==> src/rtl/vga_plot_pkg.sv <==
// Shared VGA pixel types and screen geometry for the drawing blocks
// (circle, fillscreen, plot queue).
package vga_plot_pkg;

    localparam int SCREEN_W = 160;
    localparam int SCREEN_H = 120;

    typedef struct packed {
        logic [7:0] x;
        logic [6:0] y;
        logic [2:0] colour;
    } plot_t;

    // Signed bounds test: the drawer emits raw octant points that may fall off-screen.
    function automatic logic on_screen(input logic signed [8:0] x, input logic signed [7:0] y);
        return (int'(x) >= 0) && (int'(x) < SCREEN_W) && (int'(y) >= 0) && (int'(y) < SCREEN_H);
    endfunction

endpackage

==> src/rtl/plot_fifo.sv <==
// Synchronous FIFO of plot_t entries with occupancy-derived full/empty flags.
// The read data is the current head entry, shown combinationally.
module plot_fifo
    import vga_plot_pkg::*;
#(
    parameter int DEPTH = 8
) (
    input  logic  clk,
    input  logic  rst_n,
    input  logic  push,
    input  plot_t din,
    input  logic  pop,
    output plot_t dout,
    output logic  full,
    output logic  empty
);

    localparam int PTR_W = (DEPTH > 1) ? $clog2(DEPTH) : 1;
    localparam int CNT_W = PTR_W + 1;

    plot_t            mem [DEPTH];
    logic [PTR_W-1:0] wr_ptr;
    logic [PTR_W-1:0] rd_ptr;
    logic [CNT_W-1:0] count;

    logic do_push;
    logic do_pop;

    assign do_push = push && !full;
    assign do_pop  = pop && !empty;

    assign full  = (count == CNT_W'(DEPTH));
    assign empty = (count == '0);
    assign dout  = mem[rd_ptr];

    // NOTE: storage has no reset; contents are only read once the count says they are valid,
    // so resetting the array would just cost a wide reset net for nothing.
    always_ff @(posedge clk) begin
        if (do_push) begin
            mem[wr_ptr] <= din;
        end
    end

    // NOTE: sequential state uses non-blocking assignments so every register samples
    // pre-edge values, independent of statement order.
    always_ff @(posedge clk or negedge rst_n) begin
        if (!rst_n) begin
            wr_ptr <= '0;
            rd_ptr <= '0;
            count  <= '0;
        end else begin
            if (do_push) begin
                wr_ptr <= wr_ptr + PTR_W'(1);
            end
            if (do_pop) begin
                rd_ptr <= rd_ptr + PTR_W'(1);
            end
            case ({do_push, do_pop})
                2'b10:   count <= count + CNT_W'(1);
                2'b01:   count <= count - CNT_W'(1);
                default: count <= count;
            endcase
        end
    end

endmodule

==> src/rtl/vga_plot_queue.sv <==
// Clips signed plot requests to the VGA window, buffers visible pixels and
// streams them to the adapter, reporting frame completion once drained.
module vga_plot_queue
    import vga_plot_pkg::*;
#(
    parameter int DEPTH = 8,
    parameter int CNT_W = 16
) (
    input  logic             clk,
    input  logic             rst_n,
    input  logic             in_valid,
    output logic             in_ready,
    input  logic [8:0]       in_x,
    input  logic [7:0]       in_y,
    input  logic [2:0]       in_colour,
    input  logic             in_done,
    input  logic             out_stall,
    output logic [7:0]       vga_x,
    output logic [6:0]       vga_y,
    output logic [2:0]       vga_colour,
    output logic             vga_plot,
    output logic             all_done,
    output logic [CNT_W-1:0] clipped_count,
    output logic             empty,
    output logic             full
);

    logic  visible;
    logic  handshake;
    logic  push;
    logic  pop;
    logic  done_pending;
    plot_t wr_data;
    plot_t head;

    assign visible   = on_screen($signed(in_x), $signed(in_y));
    assign in_ready  = !full;
    assign handshake = in_valid && in_ready;
    assign push      = handshake && visible;
    assign pop       = !out_stall && !empty;

    assign wr_data.x      = in_x[7:0];
    assign wr_data.y      = in_y[6:0];
    assign wr_data.colour = in_colour;

    plot_fifo #(
        .DEPTH (DEPTH)
    ) u_fifo (
        .clk   (clk),
        .rst_n (rst_n),
        .push  (push),
        .din   (wr_data),
        .pop   (pop),
        .dout  (head),
        .full  (full),
        .empty (empty)
    );

    always_ff @(posedge clk or negedge rst_n) begin
        if (!rst_n) begin
            vga_x         <= '0;
            vga_y         <= '0;
            vga_colour    <= '0;
            vga_plot      <= 1'b0;
            clipped_count <= '0;
            done_pending  <= 1'b0;
        end else begin
            vga_plot <= pop;
            if (pop) begin
                vga_x      <= head.x;
                vga_y      <= head.y;
                vga_colour <= head.colour;
            end
            if (handshake && !visible && (clipped_count != '1)) begin
                clipped_count <= clipped_count + CNT_W'(1);
            end
            // in_done wins over a same-cycle handshake so done lands after that pixel.
            if (in_done) begin
                done_pending <= 1'b1;
            end else if (handshake) begin
                done_pending <= 1'b0;
            end
        end
    end

    assign all_done = done_pending && empty && !vga_plot;

endmodule
==> config.mk <==
export PLATFORM = ihp-sg13g2
export DESIGN_NAME = vga_plot_queue
export DESIGN_NICKNAME = d
export VERILOG_FILES = /design/src/rtl/vga_plot_pkg.sv /design/src/rtl/plot_fifo.sv /design/src/rtl/vga_plot_queue.sv
export SDC_FILE = /design/constraint.sdc
export NUM_CORES = 1
export LEC_CHECK = 0
export BUFFER_PORTS_ARGS = -buffer_cell sg13g2_buf_1
export CAP_MARGIN = 30
export CORE_MARGIN = 30
export CORE_UTILIZATION = 45
export CTS_CLUSTER_SIZE = 4
export DETAILED_ROUTE_END_ITERATION = 8
export SLEW_MARGIN = 25
export SYNTH_ARGS = -nofsm -noshare
export SYNTH_HDL_FRONTEND = slang
export SYNTH_SLANG_ARGS = --single-unit
export TNS_END_PERCENT = 30
==> constraint.sdc <==
create_clock -name clk -period 2.73 [get_ports clk]
set_input_delay 0.4095 -clock clk [delete_from_list [all_inputs] [get_ports clk]]
set_output_delay 0.4095 -clock clk [all_outputs]
set_load 0.005 [all_outputs]
==> results.json, run 1 <==
{
  "yosys-top-cells-area": "dfrbpq_1 (58%), mux2_1 (17%), mux4_1 (8.6%)",
  "yosys.area.top_type": "dfrbpq_1",
  "drt-initial-drc-count": 225,
  "clk_pin_slew_ps": 30,
  "antenna_found_initial": 0,
  "finalSetupViolations": 0,
  "floorplan.initialDensity_pct": 45.86,
  "clkSinkCount": 190,
  "fin_area_um2": 18530,
  "place.port_buffers": 63,
  "post-route-drc-count": 0,
  "hold_end": "done_pending$_DFFE_PN0P_",
  "diodes": 0,
  "core_um2": 34850,
  "clock-root-buffer": "buf_8",
  "ios": 64,
  "power.density_nw_per_um2": 546.3,
  "synth_top_area_share_pct": 58.24,
  "rsz0062_at_grt": "no",
  "place.gp.congestion": 0.5514,
  "synth.yosys.seq_area_share_pct": 58.24,
  "holdCritStartpoint": "in_done",
  "clock_tree.buffer_depth": 3,
  "reg2reg_slack_ps": 730,
  "finClkSkew_ps": 9.956,
  "cts_buffers": 49,
  "crit_type": "flop to flop",
  "fillers": 1822,
  "hpwl_mm": 20.52,
  "htreeDepth": 5,
  "vias": 5164,
  "fin_tns_setup_ps": 0,
  "cts_setup_buffers": 0,
  "maxSlewHeadroom_pct": 76.09,
  "startpoint": "u_fifo.count[1]$_DFFE_PN0P_",
  "grt_usage_pct": 6.017,
  "syn2layout_area_growth_pct": 15.93,
  "cellLeakagePower_nw": 1140,
  "synthCells": 610,
  "yosysUniqueCellTypes": 31,
  "drive_gt1_share_pct": 6.821,
  "timing.rr.end": "u_fifo.mem[5][12]$_DFFE_PP_",
  "drt_pass1_iterations": 6,
  "routed_via_density": 5.970,
  "outcome": "finished with violations",
  "max-vdd-ir-drop_mv": 7.796,
  "syn_avg_cell_area_um2": 26.20,
  "finalHoldViolCount": 0,
  "cp.arrival_ps": 2240,
  "yosys_register_bits": 190,
  "grt_start_max_net_pins": 17,
  "final_max_slew_viol_count": 0,
  "routed_wl_mm": 27.22,
  "required_ps": 2980,
  "hold_buffers": 0,
  "min_path_cells": 2,
  "synth_warnings": 1,
  "placed_area_um2": 17010,
  "start_kind": "flop",
  "wire_per_inst_um": 31.47,
  "max-cap-violations": 0,
  "clk_latency_ps": 380,
  "die_h_um": 248.5,
  "r2r_cells": 6,
  "cp_max_fo": 8,
  "synthFlopType": "dfrbpq_1",
  "drv_fanout": 1,
  "ant_nets": 0,
  "period_minus_slack_ps": 1997,
  "netlist_area_um2": 15980,
  "overflow": 0,
  "r2r_start": "u_fifo.count[1]$_DFFE_PN0P_",
  "grt_pass1_vias": 5775,
  "fmaxAchievable_ghz": 0.5007,
  "period_share_pct": 73.16,
  "tightest_slew_ps": 599.5,
  "dieArea_um2": 61730,
  "end_kind": "flop",
  "std_cell_rows": 49,
  "violations": "max-fanout violations",
  "cts_resized": 0,
  "cts_tree": "done",
  "nNetsFinal": 890,
  "nWellTaps": 0,
  "die_w_um": 248.5,
  "grt_pass1_wl_mm": 42.19,
  "hold_class": "primary input to flop"
}
==> report_power, final <==
group / switching (mW) / internal [mW]
registers: 0.382 / 5.11
clock network: 0.842 / 1.74
logic: 0.788 / 1.26
==> worst max path at each step <==
stage | to | slack (ps) | depth (start not counted)
global route | u_fifo.mem[5][12]$_DFFE_PP_ | 580 | 6
floorplan | u_fifo.mem[0][10]$_DFFE_PP_ | 1220 | 9
detailed placement | u_fifo.mem[5][12]$_DFFE_PP_ | 430 | 7
finish | u_fifo.mem[5][12]$_DFFE_PP_ | 730 | 6
CTS | u_fifo.mem[5][12]$_DFFE_PP_ | 710 | 6
global placement | u_fifo.mem[5][9]$_DFFE_PP_ | 490 | 7
==> cells in the mapped netlist, drive strengths merged (3+ instances only) <==
master,count
dfrbpq,190
mux2,148
buf,62
a21oi,46
mux4,36
nor2,26
nor2b,19
xnor2,15
nand3,10
nand2,8
and2,7
nand4,7
inv,5
nand2b,5
nor4,5
and4,4
and3,3
nor3,3
==> layout make-up <==
class / count / area [um^2] / area share [%]
multi-input cells: 352 / 5724 / 30.89
flip-flops and latches: 190 / 9308 / 50.23
clock buffers: 49 / 1504 / 8.118
repair buffers: 123 / 909.0 / 4.906
tie cells: 144 / 1045 / 5.640
clock inverters: 2 / 10.89 / 0.05875
inverters: 5 / 27.22 / 0.1469
==> worst max-delay path, cell delays in order, from the launching register on <==
cell	delay, ps
dfrbpq_1	240
nor3_1	90
a21oi_1	170
nand4_1	350
nor2_1	570
buf_1	260
mux2_1	190
==> routing by layer <==
metal | part of all wire (%) | wire length [um] | global-route usage, % | vias to the layer above
Metal3 | 48 | 12980 | 10.28 | 50
Metal5 | 0.099 | 27 | 0 | -
Metal2 | 52 | 14050 | 14.13 | 2362
Metal1 | - | - | - | 2750
Metal4 | 0.63 | 171 | 0 | 2
==> sequential cells by signal (all words and copies together) (netlist names), 3 cells and up <==
name,count
u_fifo.mem,144
clipped_count,16
vga_x,8
vga_y,7
u_fifo.count,4
u_fifo.rd_ptr,3
u_fifo.wr_ptr,3
vga_colour,3
==> layout by cell type, fill, tap and decap left out <==
| cell | instances |
|---|---|
| dfrbpq_1 | 190 |
| mux2_1 | 148 |
| tiehi | 144 |
| buf_1 | 117 |
| a21oi_1 | 46 |
| mux4_1 | 36 |
| buf_8 | 33 |
| nor2_1 | 26 |
| nor2b_1 | 19 |
| buf_16 | 16 |
| xnor2_1 | 15 |
| nand3_1 | 10 |
| nand2_1 | 8 |
| and2_1 | 7 |
| inv_1 | 7 |
| nand4_1 | 7 |
| nand2b_1 | 5 |
| buf_2 | 5 |
| and4_1 | 4 |
| nor4_1 | 3 |
| and3_1 | 3 |
| o21ai_1 | 2 |
| or3_1 | 2 |
| nor3_2 | 2 |
| a21o_1 | 2 |
| nor4_2 | 2 |
| xor2_1 | 2 |
| nor3_1 | 1 |
| a22oi_1 | 1 |
| or4_1 | 1 |
| buf_4 | 1 |
==> kinds of logic (layout without fill, tap and decap cells) <==
family                    Yosys count  in the layout  synth area share, %
and+or+nand+nor                   100            100                5.937
xor gates and xnor gates           17             17                1.544
AOI/OAI and AO/OA                  51             51                2.951
buffers and inverters              67            179                5.903
muxes                             184            184                25.38
other                               1            144              0.04541
DFF                               190            190                58.24
==> metrics by stage <==
stage	setup slack, ps	instances	utilization, %	hold WS, ps	power (mW)
after detailed placement	432.0	814	48.82	295.3	7.602
after CTS	706.9	865	53.17	139.1	10.19
after global routing	580.7	865	53.17	147.7	10.55
final	732.6	865	53.17	188.3	10.12
after global placement	488.2	814	48.82	279.5	7.538
after floorplan	1219	753	-	276.6	7.068
Power figures use the tool's default switching activity.
==> run 2: changes to the inputs <==
--- a/config.mk
+++ b/config.mk
@@ -5,12 +5,14 @@
 export SDC_FILE = /design/constraint.sdc
 export NUM_CORES = 1
 export LEC_CHECK = 0
+export ABC_AREA = 1
 export BUFFER_PORTS_ARGS = -buffer_cell sg13g2_buf_1
 export CAP_MARGIN = 30
 export CORE_MARGIN = 30
 export CORE_UTILIZATION = 45
 export CTS_CLUSTER_SIZE = 4
 export DETAILED_ROUTE_END_ITERATION = 8
+export PLACE_DENSITY = 0.67
 export SLEW_MARGIN = 25
 export SYNTH_ARGS = -nofsm -noshare
 export SYNTH_HDL_FRONTEND = slang
==> constraint.sdc (replaced) <==
create_clock -name clk -period 1.8 [get_ports clk]
set_input_delay 0.27 -clock clk [delete_from_list [all_inputs] [get_ports clk]]
set_output_delay 0.27 -clock clk [all_outputs]
set_load 0.005 [all_outputs]
==> run 2 against run 1 <==
Effect of this change:
- the run still ends with max-fanout violations unresolved
- largest power group unchanged
- wire length up 14%
- critical path type unchanged
- highest routed layer is now Metal4
- register-to-register slack lost 520 ps
- cell count increased by 50%
- critical path depth up 5
- critical endpoint is now clipped_count[4]$_DFFE_PN0P_
- synthesized cell count up 61%
- combinational power is 50% higher
==> results.json, run 2 <==
{
  "outcome": "finished with violations",
  "violations": "max-fanout violations",
  "cts_buffers": 49,
  "antenna_found_initial": 0,
  "die_w_um": 248.5,
  "timing.rr.end": "clipped_count[4]$_DFFE_PN0P_",
  "slowest_delay_ps": 250,
  "nWellTaps": 0,
  "synth_common_cells": "nand2_1 (201), dfrbpq_1 (190), o21ai_1 (170)",
  "cts_resized": 0,
  "synthCells": 982,
  "syn_avg_cell_area_um2": 16.28,
  "clock-root-buffer": "buf_8",
  "start_kind": "flop",
  "clock_tree.buffer_depth": 3,
  "largest_register_ffs": 144,
  "post-route-drc-count": 0,
  "fin_ws_ps": 212.4,
  "std_cell_rows": 49,
  "yosys.area.top_type": "dfrbpq_1",
  "grt_start_max_net_pins": 17,
  "required_ps": 2060,
  "clkSinkCount": 190,
  "drv_fanout": 1,
  "yosys-top-cells-area": "dfrbpq_1 (58%), o21ai_1 (9.6%), nand2_1 (9.1%)",
  "clk_latency_ps": 380,
  "fmaxAchievable_ghz": 0.6299,
  "finalHoldViolCount": 0,
  "finalSetupViolations": 0,
  "drt_pass1_iterations": 4,
  "finClkSkew_ps": 9.535,
  "ios": 64,
  "diodes": 0,
  "end_kind": "flop",
  "max-cap-violations": 0,
  "top_regs": "u_fifo.mem (144), clipped_count (16), vga_x (8)",
  "cellLeakagePower_nw": 1065,
  "synth_top_area_share_pct": 58.21,
  "final_max_slew_viol_count": 0,
  "cp_max_fo": 8,
  "nNetsFinal": 1319,
  "grt_pass1_wl_mm": 48.97,
  "hold_buffers": 0,
  "tightest_slew_ps": 478.3,
  "hold_class": "primary input to flop",
  "synth.yosys.seq_area_share_pct": 58.21,
  "fin_area_um2": 19450,
  "crit_type": "flop to flop",
  "drt-initial-drc-count": 398,
  "routed_wl_mm": 31.14,
  "vias": 7114,
  "min_path_cells": 2,
  "instances_no_fill": 1294,
  "die_h_um": 248.5,
  "drive_gt1_share_pct": 7.728,
  "clk_pin_slew_ps": 30,
  "period_minus_slack_ps": 1588,
  "place.gp.congestion": 0.5124,
  "netlist_area_um2": 15990,
  "routed_via_density": 5.498,
  "synth_warnings": 1,
  "period_share_pct": 88.20,
  "r2r_start": "clipped_count[0]$_DFFE_PN0P_",
  "maxSlewHeadroom_pct": 80.93,
  "placed_area_um2": 17930,
  "placedCellCount": 1243,
  "final_common_cell": "nand2_1",
  "hold_end": "done_pending$_DFFE_PN0P_",
  "holdCritStartpoint": "in_done",
  "syn2layout_area_growth_pct": 21.64,
  "hpwl_mm": 23.52,
  "ant_nets": 0,
  "synthFlopType": "dfrbpq_1",
  "wire_per_inst_um": 24.07,
  "dieArea_um2": 61750,
  "grt_usage_pct": 6.818,
  "yosysUniqueCellTypes": 26,
  "dp_slack_ps": -148.8,
  "synth_most_common_cell": "nand2_1",
  "r2r_cells": 11,
  "top_register": "u_fifo.mem",
  "yosys_register_bits": 190,
  "grt_pass1_vias": 7343,
  "hold_slack_ps": 59.91,
  "layout_common_cells": "nand2_1 (201), dfrbpq_1 (190), o21ai_1 (170)",
  "max-vdd-ir-drop_mv": 18.52,
  "htreeDepth": 5,
  "cts_setup_buffers": 0,
  "cp.arrival_ps": 1850,
  "floorplan.initialDensity_pct": 45.88,
  "core_um2": 34850,
  "cts_tree": "done",
  "place.port_buffers": 63,
  "rsz0062_at_grt": "no",
  "path_cells": "nand2_2 > nor3_2 > nand4_1 > nor3_2 > nand3_1 > nor3_2 > nand3_1 > buf_1 > buf_2 > nand3_1 > nand2_2",
  "overflow": 0,
  "crit_path_top_delay_cell": "dfrbpq_1",
  "reg2reg_slack_ps": 210,
  "power.density_nw_per_um2": 797.4
}
-- run 2: cell type report --
type	instances	area, um^2
clock buffer	49	1504
inverter	64	348.4
clock inverter	2	10.89
multi-input combinational	664	5813
tie	144	1045
timing repair buffer	181	1421
sequential	190	9308
fill	1939	15400
-- run 2: critical path: cells and delay by family (launching register included) --
family / cells / cell delay, ps
DFF: 1 / 250
and+or+nand+nor: 9 / 910
buffers and inverters: 2 / 310
-- run 2: worst max path at each step --
| stage | start | end | cells after the start |
|---|---|---|---|
| 6_report | clipped_count[0]$_DFFE_PN0P_ | clipped_count[4]$_DFFE_PN0P_ | 11 |
| 3_5_place_dp | in_y[6] | u_fifo.mem[3][5]$_DFFE_PP_ | 13 |
| 5_1_grt | u_fifo.count[0]$_DFFE_PN0P_ | u_fifo.mem[7][9]$_DFFE_PP_ | 12 |
| 3_3_place_gp | in_y[6] | u_fifo.mem[1][10]$_DFFE_PP_ | 13 |
| 4_1_cts | clipped_count[0]$_DFFE_PN0P_ | clipped_count[0]$_DFFE_PN0P_ | 11 |
| 2_1_floorplan | clipped_count[0]$_DFFE_PN0P_ | clipped_count[4]$_DFFE_PN0P_ | 12 |
-- run 2: layer usage --
layer   up-vias  GRT usage, %  wire length, um
Metal1     3857             -                -
Metal2     3145         16.86            16840
Metal3      112         10.91            13660
Metal4        0        0.1052              642
Metal5        -             0                0
-- run 2: per-stage QoR --
step	setup TNS [ps]	power [mW]	utilization, %
after floorplan	0	10.53	-
after global placement	-6820	11.54	51.46
after detailed placement	-7958	11.63	51.46
after CTS	0	15.58	55.80
after global routing	0	16.31	55.81
final	0	15.51	55.81
-- run 2: power by group --
group	total, mW	switching [mW]	internal (mW)
combinational	3.08	1.79	1.30
clock	3.94	1.30	2.64
sequential	8.48	0.569	7.92
total	15.5	3.66	11.9
-- run 2: kinds of logic after synthesis --
group,after synthesis,share of synthesized area [%]
xor gates and xnor gates,16,1.452
AOI/OAI and AO/OA,214,12.30
and+or+nand+nor,434,22.60
other,1,0.04539
buffers and inverters,127,5.390
DFF,190,58.21
